$ cat config.mk
export PLATFORM = asap7
export DESIGN_NAME = mod_n_fsm_counter_flat
export DESIGN_NICKNAME = d
export VERILOG_FILES = /design/src/rtl/mod_n_fsm_counter_if.sv /design/src/rtl/mod_n_fsm_counter.sv /design/src/flat_wrapper.sv
export SDC_FILE = /design/constraint.sdc
export NUM_CORES = 1
export LEC_CHECK = 0
export BUFFER_PORTS_ARGS = -buffer_cell BUFx2_ASAP7_75t_R
export CORE_AREA = 1 1 5.1 5.3
export CORNER = BC
export DETAILED_ROUTE_END_ITERATION = 12
export DIE_AREA = 0 0 6.1 6.3
export PLACE_DENSITY = 0.85
export SYNTH_ARGS = -nofsm -noshare
export SYNTH_HDL_FRONTEND = slang
export SYNTH_SLANG_ARGS = --single-unit
$ cat constraint.sdc
# times in ps, capacitances in fF
create_clock -name i_clk -period 440 [get_ports i_clk]
set_input_delay 44 -clock i_clk [delete_from_list [all_inputs] [get_ports i_clk]]
set_output_delay 44 -clock i_clk [all_outputs]
set_load 5 [all_outputs]
$ cat src/rtl/mod_n_fsm_counter_if.sv
// Control and status bundle for mod_n_fsm_counter.
// The master side drives the count controls; the slave side is the counter.
interface mod_n_fsm_counter_if #(
   parameter int WIDTH = 4
);
   logic             i_en;
   logic             i_dir;
   logic             i_clr;
   logic             i_load;
   logic [WIDTH-1:0] i_load_val;
   logic [WIDTH-1:0] state;
   logic             o_max;
   logic             o_min;
   logic             o_wrap;

   modport master (
      output i_en, i_dir, i_clr, i_load, i_load_val,
      input  state, o_max, o_min, o_wrap
   );

   modport slave (
      input  i_en, i_dir, i_clr, i_load, i_load_val,
      output state, o_max, o_min, o_wrap
   );
endinterface

$ cat src/rtl/mod_n_fsm_counter.sv
// Modulo-MODULUS up/down counter with clear, clamped load and wrap/saturate ends.
// All status outputs decode from registered state only.
module mod_n_fsm_counter #(
   parameter int WIDTH    = 4,
   parameter int MODULUS  = 10,
   parameter int SATURATE = 0
) (
   input logic                 i_clk,
   input logic                 i_rst_n,
   mod_n_fsm_counter_if.slave  bus
);
   localparam logic [WIDTH-1:0] MAX_VAL = WIDTH'(MODULUS - 1);
   localparam logic [WIDTH-1:0] ZERO    = {WIDTH{1'b0}};
   localparam logic [WIDTH-1:0] ONE     = WIDTH'(1);

   typedef enum logic [2:0] {
      ACT_HOLD = 3'd0,
      ACT_FIX  = 3'd1,
      ACT_CLR  = 3'd2,
      ACT_LOAD = 3'd3,
      ACT_UP   = 3'd4,
      ACT_DOWN = 3'd5
   } action_t;

   logic [WIDTH-1:0] state_r;
   logic [WIDTH-1:0] state_nxt_s;
   logic             wrap_r;
   logic             wrap_nxt_s;
   logic             in_range_s;
   logic             load_ok_s;
   action_t          action_s;

   // Range checks are done in 32 bits so they stay meaningful when MODULUS == 2^WIDTH.
   always_comb begin
      in_range_s = ({{(32-WIDTH){1'b0}}, state_r} <= 32'(MODULUS - 1));
      load_ok_s  = ({{(32-WIDTH){1'b0}}, bus.i_load_val} <= 32'(MODULUS - 1));
   end

   // Select this edge's action: illegal state recovery first, then clr > load > en.
   always_comb begin
      action_s = ACT_HOLD;
      if (!in_range_s) begin
         action_s = ACT_FIX;
      end else if (bus.i_clr) begin
         action_s = ACT_CLR;
      end else if (bus.i_load) begin
         action_s = ACT_LOAD;
      end else if (bus.i_en) begin
         action_s = bus.i_dir ? ACT_UP : ACT_DOWN;
      end else begin
         action_s = ACT_HOLD;
      end
   end

   // Next count and wrap flag; the ends compare against MAX_VAL and never rely on overflow.
   always_comb begin
      state_nxt_s = state_r;
      wrap_nxt_s  = 1'b0;
      case (action_s)
         ACT_HOLD: state_nxt_s = state_r;
         ACT_FIX:  state_nxt_s = ZERO;
         ACT_CLR:  state_nxt_s = ZERO;
         ACT_LOAD: state_nxt_s = load_ok_s ? bus.i_load_val : MAX_VAL;
         ACT_UP: begin
            if (state_r != MAX_VAL) begin
               state_nxt_s = state_r + ONE;
            end else if (SATURATE == 0) begin
               state_nxt_s = ZERO;
               wrap_nxt_s  = 1'b1;
            end else begin
               state_nxt_s = state_r;
            end
         end
         ACT_DOWN: begin
            if (state_r != ZERO) begin
               state_nxt_s = state_r - ONE;
            end else if (SATURATE == 0) begin
               state_nxt_s = MAX_VAL;
               wrap_nxt_s  = 1'b1;
            end else begin
               state_nxt_s = state_r;
            end
         end
         default: state_nxt_s = ZERO;
      endcase
   end

   // Count and wrap registers; reset aborts any pending step and in-flight wrap pulse.
   always_ff @(posedge i_clk or negedge i_rst_n) begin
      if (!i_rst_n) begin
         state_r <= ZERO;
         wrap_r  <= 1'b0;
      end else begin
         state_r <= state_nxt_s;
         wrap_r  <= wrap_nxt_s;
      end
   end

   assign bus.state  = state_r;
   assign bus.o_max  = (state_r == MAX_VAL);
   assign bus.o_min  = (state_r == ZERO);
   assign bus.o_wrap = wrap_r;
endmodule

$ cat src/flat_wrapper.sv
// flat-port wrapper written by rule: the top's interface ports become plain ports
module mod_n_fsm_counter_flat 
#(
   parameter int WIDTH    = 4,
   parameter int MODULUS  = 10,
   parameter int SATURATE = 0
)
  (i_clk, i_rst_n, bus_i_en, bus_i_dir, bus_i_clr, bus_i_load, bus_i_load_val, bus_state, bus_o_max, bus_o_min, bus_o_wrap);
  mod_n_fsm_counter_if #(.WIDTH(WIDTH)) bus_i ();
  input logic i_clk;
  input logic i_rst_n;
  input wire logic [$bits(bus_i.i_en)-1:0] bus_i_en;
  input wire logic [$bits(bus_i.i_dir)-1:0] bus_i_dir;
  input wire logic [$bits(bus_i.i_clr)-1:0] bus_i_clr;
  input wire logic [$bits(bus_i.i_load)-1:0] bus_i_load;
  input wire logic [$bits(bus_i.i_load_val)-1:0] bus_i_load_val;
  output wire logic [$bits(bus_i.state)-1:0] bus_state;
  output wire logic [$bits(bus_i.o_max)-1:0] bus_o_max;
  output wire logic [$bits(bus_i.o_min)-1:0] bus_o_min;
  output wire logic [$bits(bus_i.o_wrap)-1:0] bus_o_wrap;
  assign bus_i.i_en = bus_i_en;
  assign bus_i.i_dir = bus_i_dir;
  assign bus_i.i_clr = bus_i_clr;
  assign bus_i.i_load = bus_i_load;
  assign bus_i.i_load_val = bus_i_load_val;
  assign bus_state = bus_i.state;
  assign bus_o_max = bus_i.o_max;
  assign bus_o_min = bus_i.o_min;
  assign bus_o_wrap = bus_i.o_wrap;
  mod_n_fsm_counter #(.WIDTH(WIDTH), .MODULUS(MODULUS), .SATURATE(SATURATE)) u_core (.i_clk(i_clk), .i_rst_n(i_rst_n), .bus(bus_i));
endmodule
# Yosys cells after proc, flatten, opt, wreduce, memory -nomap -nowiden
# Cells that the tools add are included.
# word_totals
elab_cells,26
output_inout_bits,7
regBits,5
input_bits,10
# classes
n_eq_ne,5
order_cmp,2
addsub,2
mux,12
n_reduce_logical,3
# op_table
op,n
one-hot mux 4 bit (4 select lines),1
two-way mux 3 bit,4
two-way mux 4 bit,3
<= comparator 4 bit (second input constant),2
equality test 3 bit (second input constant),2
adder 4 x 1 -> 4 bit (second input constant),1
equality test 4 bit (second input constant),1
logical NOT 4 bit,1
!= test 4 bit (second input constant),1
nonzero test 4 bit,1
subtractor 4 x 1 -> 4 bit (second input constant),1
equality test 3 x 2 -> 1 bit (second input constant),1
logical NOT 3 bit,1
two-way mux 1 bit,3
one-hot mux 1 bit (2 select lines),1

# Depth between registers and ports, before layout
# Gate-level depths: netlist of the first run.
# logic_depth
ltp_word,7
ltp_mapped,6
ltp_nobuf,5

# Worst setup path after synthesis of the first run
# No wires, ideal clock.
# synth_timing
path_kind,reg-to-reg
from,"register u_core.state_r[1], in the netlist u_core.bus.state[1]"
to,"register u_core.state_r[3], in the netlist u_core.bus.state[3]"
n_path_buf,1
required_ps,425.3
setup_time_ps,14.7
arrival_ps,159.4
path_stages_with_launch,7
slack_ps,265.9
synth_period_minus_slack_ps,174.1
path_cell_list,DFFASRHQNx1 -> BUFx6f -> AO21x2 -> AND4x2 -> OA21x2 -> AO221x1 -> OA22x2
# synth_between
elab_chain_cells,4
# synth_rtl
item,line,rtl
"start, declared",mod_n_fsm_counter.sv:25,logic [WIDTH-1:0] state_r;
"start signal, assigned",mod_n_fsm_counter.sv:94,state_r <= state_nxt_s;
<= comparator 4 bit,mod_n_fsm_counter.sv:35,"in_range_s = ({{(32-WIDTH){1'b0}}, state_r} <= 32'(MODULUS - 1));"
two-way mux 3 bit,mod_n_fsm_counter.sv:42,if (!in_range_s) begin
equality test 3 bit (tied with other cells),mod_n_fsm_counter.sv:59,case (action_s)
one-hot mux 4 bit (4 select lines),mod_n_fsm_counter.sv:59,
# Several ways; a longest one is shown, not always the timed one.
# A chain may end at the register's enable or synchronous reset.

# Final worst setup path of the first run
# layout_timing
from,"register u_core.state_r[3], in the netlist u_core.bus.state[3]"
to,output bus_o_max
# layout_between
elab_chain_cells,1
# layout_rtl
item,line,rtl
equality test 4 bit,mod_n_fsm_counter.sv:100,assign bus.o_max = (state_r == MAX_VAL);
"end, declared",flat_wrapper.sv:18,output wire logic [$bits(bus_i.o_max)-1:0] bus_o_max;
# No other way between the ends.

==> reports/qor.txt, run 1 <==
Seq cells post-synth = 5
Worst-Margin Slew = 61.9 ps
Vias = 691
Slowest cell on crit path = DFFASRHQNx1
CP Cell Sequence = INVx2 -> AND2x2 -> AND3x1 -> BUFx2
FILL cells = 93
Outcome = completed
Antenna diode count = 0
Clock Latency Late Sink = 27 ps
Internal reg-to-reg setup slack = 244 ps
Total GRT Usage = 5.70%
Post-cts sizing count = 0
Setup TNS = 0 ps
Layout cell share with drive strength beyond 1 = 56.6%
CTS Sinks = 5
VDD IR-drop max = 2.26 mV
Worst EP required = 396 ps
Leakage power = 5.07 nW
Area growth from synthesis to layout = 26.3%
DIE HEIGHT = 6.30 um
PwrDens = 6840 nW/um2
Worst-path clk slew = 9 ps
Largest net degree at the start of global routing = 10
Fin. Hold Viols = 0
Final slew viol count = 0
RSZ-0062 raised after global routing = false
Die Wd = 6.10 um
Vias in the first global route = 643
Yosys top cell area share = 25.1%
Detailed-route DRC error count = 0
CP startpoint = u_core.bus.state[3]
Reg-to-Reg End = u_core.bus.state[3]
CTS H-tree depth = 1
# setup viols final = 0
Starting Density = 46.0%
Layout net count = 94
Synth warn = 1
Post-synthesis sequential area ratio = 25.1%
First-pass GRT wire length = 271 um
Syn avg cell area = 0.120 um2
Synth Flop Type = DFFASRHQNx1
Max FO, Critical Path = 7
Hpwl dp = 134 um
Clock Skew = 1.03 ps
Tcrit/Tclk final = 48.4%
Hold buffer count at cts = 0
Post-synth cell types = 23
Top-count cell post-synth = AND3x1
Cell taking the most area after synthesis = DFFASRHQNx1
Routed wire length per instance = 1.46 um
Initial DRC count = 8
GPL Wtd Cong = 0.507
DRT antenna net count = 0
Gr ovfl total = 0
Root Driver = BUFx2
CTS buffer count = 3
CTS tree = built
Worst Path Arrival = 169 ps
DIE AREA = 38.4 um2
Layout Utilization = 58.0%
FP Rows = 15
Synth area leaders = DFFASRHQNx1 25%, AND3x1 8.1%, OA21x2 8.1%
Crit Path Category = reg2out
Total core area = 16.4 um2
Critical R2R Launch = u_core.bus.state[1]
Post-CTS setup buffer count = 0
Via density = 6.12
Ys async rst share = 100%
Max clock buf depth = 2
Final WL = 165 um
MaxCap Viol Count = 0
CP endpoint kind = output pin
FF-to-FF path depth = 5
Post-Syn Instances = 63
Crit-path max cell delay = 60 ps
Final min period = 213 ps
Drt first pass iters = 2
I/O Buffers = 16
Startpoint types = flop
Cell area after synthesis = 7.54 um2
Post-synth top cells = 7 x AND3x1, 6 x INVx1, 6 x OA21x2, 5 x AO21x1, 5 x DFFASRHQNx1
Io pins = 17
Peak Freq = 4.69 GHz
Tightest Hold Check Type = in2async
Relative slew slack = 80.7%
## sequential cells by signal, indices dropped and copies added, names as in the netlist
signal	flops
u_core.bus.o_wrap	1
u_core.bus.state	4
## worst max-delay path, delay by kind of cell, from the launching register on
| kind | cells | cell delay (ps) |
|---|---|---|
| buffers and inverters | 2 | 41 |
| flip-flops | 1 | 60 |
| AND/OR/NAND/NOR | 2 | 39 |
## cell families after synthesis
logic type / Yosys count / synth area share [%]
other cells: 1 / 0.580
compound gates: 25 / 37.3
xor+xnor: 1 / 2.13
flops: 5 / 25.1
simple gates: 17 / 20.5
buf+inv: 14 / 14.3
## layout make-up
type | instances | area [um2] | area share, %
timing repair buffer | 16 | 1.17 | 12.3
inverter | 10 | 0.554 | 5.82
tie | 5 | 0.219 | 2.30
sequential | 5 | 1.90 | 19.9
multi-input combinational | 43 | 4.52 | 47.5
clock buffer | 4 | 0.292 | 3.06
tap | 30 | 0.875 | 9.19
## stage by stage
step	setup slack (ps)	power [mW]	hold slack [ps]	std cells	area, um2
2_1_floorplan	266	0.0419	27.1	67	7.71
3_3_place_gp	250	0.0456	45.0	109	9.23
3_5_place_dp	247	0.0458	46.0	109	9.23
4_1_cts	228	0.0653	11.6	113	9.52
5_1_grt	224	0.0673	11.2	113	9.52
6_report	227	0.0652	11.5	113	9.52
## report_power, final
| part | internal [mW] | leakage, nW | switching, mW |
|---|---|---|---|
| clock | 0.0119 | 0.174 | 0.00738 |
| combinational | 0.0135 | 4.36 | 0.0147 |
| sequential | 0.0135 | 0.534 | 0.00416 |
## worst max-delay path by stage
stage / end / slack (ps)
floorplan: u_core.bus.state[3] / 266
global placement: u_core.bus.state[3] / 250
detailed placement: u_core.bus.state[3] / 247
CTS: bus_o_max / 228
global route: bus_o_max / 224
finish: bus_o_max / 227
## per-layer routing
| metal | wire, um | track usage [%] |
|---|---|---|
| M3 | 81 | 11.6 |
| M6 | 0 | 0 |
| M4 | 26 | 3.56 |
| M2 | 49 | 10.9 |
| M5 | 7 | 1.85 |
| M7 | 0 | 0 |
## layout by cell type (no fill, tap or decap), types with 3 or more instances in the layout
master and n:
INVx1 6, AND3x1 7, BUFx2 20, AO21x1 5
AND2x2 4, OA21x2 6, TIEHIx1 5, NOR2x1 3
OA211x2 4, DFFASRHQNx1 5
Note: power is estimated with default switching activity, not from simulation.
==> run 2, diff against run 1 <==
--- a/config.mk
+++ b/config.mk
@@ -5,12 +5,12 @@
 export SDC_FILE = /design/constraint.sdc
 export NUM_CORES = 1
 export LEC_CHECK = 0
+export ABC_AREA = 1
 export BUFFER_PORTS_ARGS = -buffer_cell BUFx2_ASAP7_75t_R
-export CORE_AREA = 1 1 5.1 5.3
+export CORE_UTILIZATION = 53
 export CORNER = BC
 export DETAILED_ROUTE_END_ITERATION = 12
-export DIE_AREA = 0 0 6.1 6.3
-export PLACE_DENSITY = 0.85
+export PLACE_DENSITY = 0.92
 export SYNTH_ARGS = -nofsm -noshare
 export SYNTH_HDL_FRONTEND = slang
 export SYNTH_SLANG_ARGS = --single-unit
==> constraint.sdc (replaced) <==
# times in ps, capacitances in fF
create_clock -name i_clk -period 220 [get_ports i_clk]
set_input_delay 22 -clock i_clk [delete_from_list [all_inputs] [get_ports i_clk]]
set_output_delay 22 -clock i_clk [all_outputs]
set_load 5 [all_outputs]
==> reports/qor.txt, run 2 <==
Synth area leaders = DFFASRHQNx1 20%, NOR2x1 13%, AOI21x1 11%
Fin. Hold Viols = 0
Root Driver = BUFx2
CTS Sinks = 5
FILL cells = 93
Initial DRC count = 12
Antenna diode count = 0
Tcrit/Tclk final = 83.7%
Most frequent cells in the layout = 21 x BUFx2, 14 x NOR2x1, 11 x INVx1, 9 x NAND2x1, 9 x AOI21x1
Compound-Gate Fraction of Synth Area = 28.1%
Outcome = completed
Total core area = 16.6 um2
Detailed-route DRC error count = 0
RSZ-0062 raised after global routing = false
Layout cell share with drive strength beyond 1 = 33.3%
Post-synth cell types = 20
Gr ovfl total = 0
Clock Latency Late Sink = 26 ps
Crit-path max cell delay = 51 ps
Crit Path Category = reg2out
Largest net degree at the start of global routing = 7
Xor/xnor share of the synthesized area = 1.73%
Multi-input logic area = 6.30 um2
Reg-to-Reg End = u_core.bus.state[0]
FF-to-FF path depth = 6
Crit path to = bus_o_max
Peak Freq = 5.43 GHz
Layout net count = 113
Worst hold slack = 2.19 ps
Area share of fa/ha/maj cells after synthesis = 0%
Seq cells post-synth = 5
Critical R2R Launch = u_core.bus.state[2]
CP Cell Sequence = INVx1 -> NAND2x1 -> NOR2x1 -> BUFx2
Cell area after synthesis = 9.27 um2
Setup TNS = 0 ps
CTS H-tree depth = 1
Max FO, Critical Path = 5
# setup viols final = 0
DIE AREA = 38.2 um2
Worst EP required = 198 ps
CP endpoint kind = output pin
Syn avg cell area = 0.116 um2
GPL Wtd Cong = 0.476
Final min period = 184 ps
Routed wire length per instance = 1.23 um
Via density = 5.12
Relative slew slack = 80.7%
Top-count cell post-synth = NOR2x1
VDD IR-drop max = 3.74 mV
PwrDens = 18400 nW/um2
Post-cts sizing count = 0
Post-synthesis sequential area ratio = 20.4%
DIE HEIGHT = 6.18 um
Tightest Hold Check Type = in2async
Internal reg-to-reg setup slack = 36 ps
Ys async rst share = 100%
Worst Path Arrival = 162 ps
Final slew viol count = 0
Leakage power = 5.79 nW
Drt first pass iters = 3
Area growth from synthesis to layout = 23.1%
Yosys top cell area share = 20.4%
Die Wd = 6.18 um
Worst-path clk slew = 9 ps
Synth warn = 1
Final WL = 163 um
First-pass GRT wire length = 289 um
Worst-Margin Slew = 61.7 ps
I/O Buffers = 16
FP Rows = 15
Synth Flop Type = DFFASRHQNx1
Startpoint types = flop
Hold buffer count at cts = 1
Starting Density = 55.8%
DRT antenna net count = 0
Post-CTS setup buffer count = 0
CTS tree = built
Vias in the first global route = 731
Largest register FFs = 4
Max clock buf depth = 2
Slowest cell on crit path = DFFASRHQNx1
Power, Total = 210 uW
Total GRT Usage = 6.36%
Commonest non-fill, non-tap cell in the layout = BUFx2
CP startpoint = u_core.bus.state[3]
Clock Skew = 1.01 ps
Largest family of logic cells by synthesized area = simple AND/OR/NAND/NOR gates
Cell taking the most area after synthesis = DFFASRHQNx1
MaxCap Viol Count = 0
CTS buffer count = 3
Io pins = 17
Vias = 676
Simple-gate share of the synthesized area = 38.1%
FF+latch area = 1.90 um2
Post-synth top cells = 14 x NOR2x1, 11 x INVx1, 9 x AOI21x1, 9 x NAND2x1
Hpwl dp = 147 um
Post-Syn Instances = 80
run 2: cell types whose count changed after synthesis, sizes merged, moves of 4 or more:
| cell | before | now |
|---|---|---|
| NOR2 | 3 | 16 |
| NAND2 | 0 | 9 |
| AOI21 | 1 | 9 |
| AND3 | 7 | 2 |
| OA21 | 6 | 2 |
| OA211 | 4 | 0 |
run 2: cell type report:
type                       count  share of cell area (%)
timing repair buffer          17                    10.9
multi-input combinational     58                    55.2
sequential                     5                    16.6
inverter                      13                    5.24
clock buffer                   4                    2.55
tie                            5                    1.92
tap                           30                    7.66
run 2: how the worst min path moves through the flow:
stage            start                   to  slack [ps]  cells past startpoint
2_1_floorplan  i_rst_n    u_core.bus.o_wrap           5                      0
3_3_place_gp   i_rst_n  u_core.bus.state[0]          23                      1
3_5_place_dp   i_rst_n    u_core.bus.o_wrap          23                      1
4_1_cts        i_rst_n    u_core.bus.o_wrap           2                      2
5_1_grt        i_rst_n  u_core.bus.state[0]           1                      2
6_report       i_rst_n  u_core.bus.state[0]           2                      2
run 2: report_power, final:
group / total [mW] / leakage, nW / switching, mW / internal (mW)
Clock: 0.0373 / 0.174 / 0.0135 / 0.0238
Combinational: 0.126 / 5.08 / 0.0796 / 0.0459
Sequential: 0.0475 / 0.540 / 0.0127 / 0.0348
run 2: cell families after synthesis:
kind of cell / count (synthesis)
AO/OA/AOI/OAI: 22
buffers and inverters: 16
XOR/XNOR: 1
AND/OR/NAND/NOR: 35
other: 1
flip-flops: 5
run 2: worst max-delay path, delay by kind of cell, from the launching register on:
family	cells	cell delay [ps]
flops	1	51
buf+inv	2	43
simple gates	2	40
run 2: through the flow:
stage,cells,util [%],instance area [um2],setup WS (ps)
4_1_cts,132,68.7,11.4,35.5
5_1_grt,132,68.7,11.4,28.9
3_5_place_dp,127,66.5,11.1,39.1
6_report,132,68.7,11.4,35.8
2_1_floorplan,84,-,9.45,53.5
3_3_place_gp,127,66.5,11.1,44.6
run 2: metal layers:
metal	part of all wire, %	vias to the layer above	GRT usage, %	wire, um
M1	-	291	-	-
M2	34	339	12.1	56
M3	50	35	12.8	81
M4	9.2	11	3.75	15
M5	6.1	0	2.64	10
M6	0	0	0	0
M7	0	-	0	0
==> run 3, diff against run 2 <==
--- a/config.mk
+++ b/config.mk
@@ -7,10 +7,10 @@
 export LEC_CHECK = 0
 export ABC_AREA = 1
 export BUFFER_PORTS_ARGS = -buffer_cell BUFx2_ASAP7_75t_R
-export CORE_UTILIZATION = 53
+export CORE_UTILIZATION = 48
 export CORNER = BC
 export DETAILED_ROUTE_END_ITERATION = 12
-export PLACE_DENSITY = 0.92
+export PLACE_DENSITY = 0.88
 export SYNTH_ARGS = -nofsm -noshare
 export SYNTH_HDL_FRONTEND = slang
 export SYNTH_SLANG_ARGS = --single-unit
==> constraint.sdc (replaced) <==
# times in ps, capacitances in fF
create_clock -name i_clk -period 151 [get_ports i_clk]
set_input_delay 15.1 -clock i_clk [delete_from_list [all_inputs] [get_ports i_clk]]
set_output_delay 15.1 -clock i_clk [all_outputs]
set_load 5 [all_outputs]
==> reports/qor.txt, run 3 (synthesis gave the netlist of run 2 again) <==
Vias = 889
Worst EP required = 164 ps
Post-route cell area = 14.8 um2
First-pass GRT wire length = 380 um
Total GRT Usage = 7.36%
Hpwl dp = 176 um
Crit Path Category = reg2reg
Gr ovfl total = 0
Io pins = 17
Worst-Margin Slew = 61.8 ps
Relative slew slack = 80.7%
CTS buffer count = 3
Initial DRC count = 10
Commonest non-fill, non-tap cell in the layout = BUFx3
Clock Latency Late Sink = 27 ps
Detailed-route DRC error count = 0
DIE HEIGHT = 6.40 um
Reg-to-Reg End = u_core.bus.o_wrap
Hold Startpoint = bus_i_load_val[0]
Area growth from synthesis to layout = 59.7%
Worst-path clk slew = 11 ps
Peak Freq = 5.80 GHz
GPL Wtd Cong = 0.466
Most frequent cells in the layout = 18 x BUFx3, 17 x BUFx2, 12 x NOR2x1
Antenna diode count = 0
DRT antenna net count = 0
Drt first pass iters = 2
Outcome = finished, violations left
Root Driver = BUFx2
Routed wire length per instance = 1.66 um
Largest net degree at the start of global routing = 7
Layout Utilization = 84.7%
CTS Sinks = 5
Max FO, Critical Path = 6
DIE AREA = 40.9 um2
Placed Area = 12.2 um2
Final slew viol count = 0
Worst Path Arrival = 185 ps
Critical R2R Launch = u_core.bus.state[1]
Total core area = 17.5 um2
VDD IR-drop max = 15.6 mV
CTS H-tree depth = 1
# setup viols final = 8
Via density = 5.70
I/O Buffers = 16
FP Rows = 15
Final min period = 172 ps
Vias in the first global route = 834
MaxCap Viol Count = 0
Tcrit/Tclk final = 114%
Layout cell share with drive strength beyond 1 = 53.2%
CTS tree = built
Largest register FFs = 4
Starting Density = 53.0%
Crit-path max cell delay = 46 ps
RSZ-0062 raised after global routing = true
Worst Hold Path EP = u_core.bus.state[0]
PwrDens = 33100 nW/um2
Final WL = 259 um
Setup slack after layout = -21.5 ps
Layout net count = 137
Startpoint types = flop
Clock Skew = 1.77 ps
Slowest cell on crit path = DFFASRHQNx1
Pre-CTS setup slack = -5.76 ps
Internal reg-to-reg setup slack = -21 ps
Hold Crit Depth = 3
Fin. Hold Viols = 0
CP endpoint kind = flop
Tightest Hold Check Type = in2reg
Die Wd = 6.40 um
Max clock buf depth = 2
FF-to-FF path depth = 6
Leakage power = 9.58 nW
CP Cell Sequence = BUFx3 -> AOI21x1 -> NOR2x2 -> NAND2x1 -> AND2x2 -> AO22x2
Violated checks = setup timing
## run 3: per-stage QoR
stage               hold slack, ps  power, mW  setup TNS, ps  std cells
detailed placement            16.1      0.297          -23.3        138
floorplan                    -1.80      0.225          -37.8         84
CTS                           1.45      0.459           -102        154
global route                  2.36      0.501           -163        156
finish                        3.42      0.490           -128        156
global placement              15.8      0.293          -12.8        138
## run 3: how the worst max path moves through the flow
stage / from / end / slack, ps / cells after the start
3_5_place_dp: u_core.bus.state[1] / u_core.bus.state[3] / -6 / 7
4_1_cts: u_core.bus.state[1] / u_core.bus.o_wrap / -18 / 6
3_3_place_gp: u_core.bus.state[1] / u_core.bus.state[3] / -4 / 7
6_report: u_core.bus.state[1] / u_core.bus.o_wrap / -21 / 6
5_1_grt: u_core.bus.state[1] / u_core.bus.o_wrap / -26 / 6
2_1_floorplan: u_core.bus.state[3] / u_core.bus.state[0] / -11 / 7
## run 3: worst max-delay path, delay by kind of cell, from the launching register on
family | cells | cell delay [ps]
flops | 1 | 46
compound gates | 2 | 37
simple gates | 3 | 54
buf+inv | 1 | 18
## run 3: final cells by class
| type | instances | area (um2) |
|---|---|---|
| Clock buffer | 4 | 0.452 |
| Inverter | 13 | 0.685 |
| Tap cell | 30 | 0.875 |
| Multi-Input combinational cell | 58 | 6.78 |
| Sequential cell | 5 | 1.90 |
| Timing Repair Buffer | 41 | 3.91 |
| Fill cell | 78 | 2.68 |
| Tie cell | 5 | 0.219 |
## run 3: repair_timing
action	CTS	global route
setup endpoints to repair	8	9
gates resized for setup	20	7
hold buffers	2	0
setup buffers	10	2
pin swaps	6	3
endpoints found under the hold margin	5	0
## run 3: where the power goes
group,internal [mW],total [mW],switching (mW)
clock,0.0706,0.0944,0.0238
sequential,0.0505,0.0603,0.00978
combinational,0.163,0.335,0.172
total,0.284,0.490,0.206
## run 3: per-layer routing
metal	wire length [um]	track usage (%)	up-vias
M7	0	0	-
M6	0	0	0
M5	9	1.46	0
M4	18	1.53	17
M3	142	17.9	64
M2	88	14.1	469
M1	-	-	339
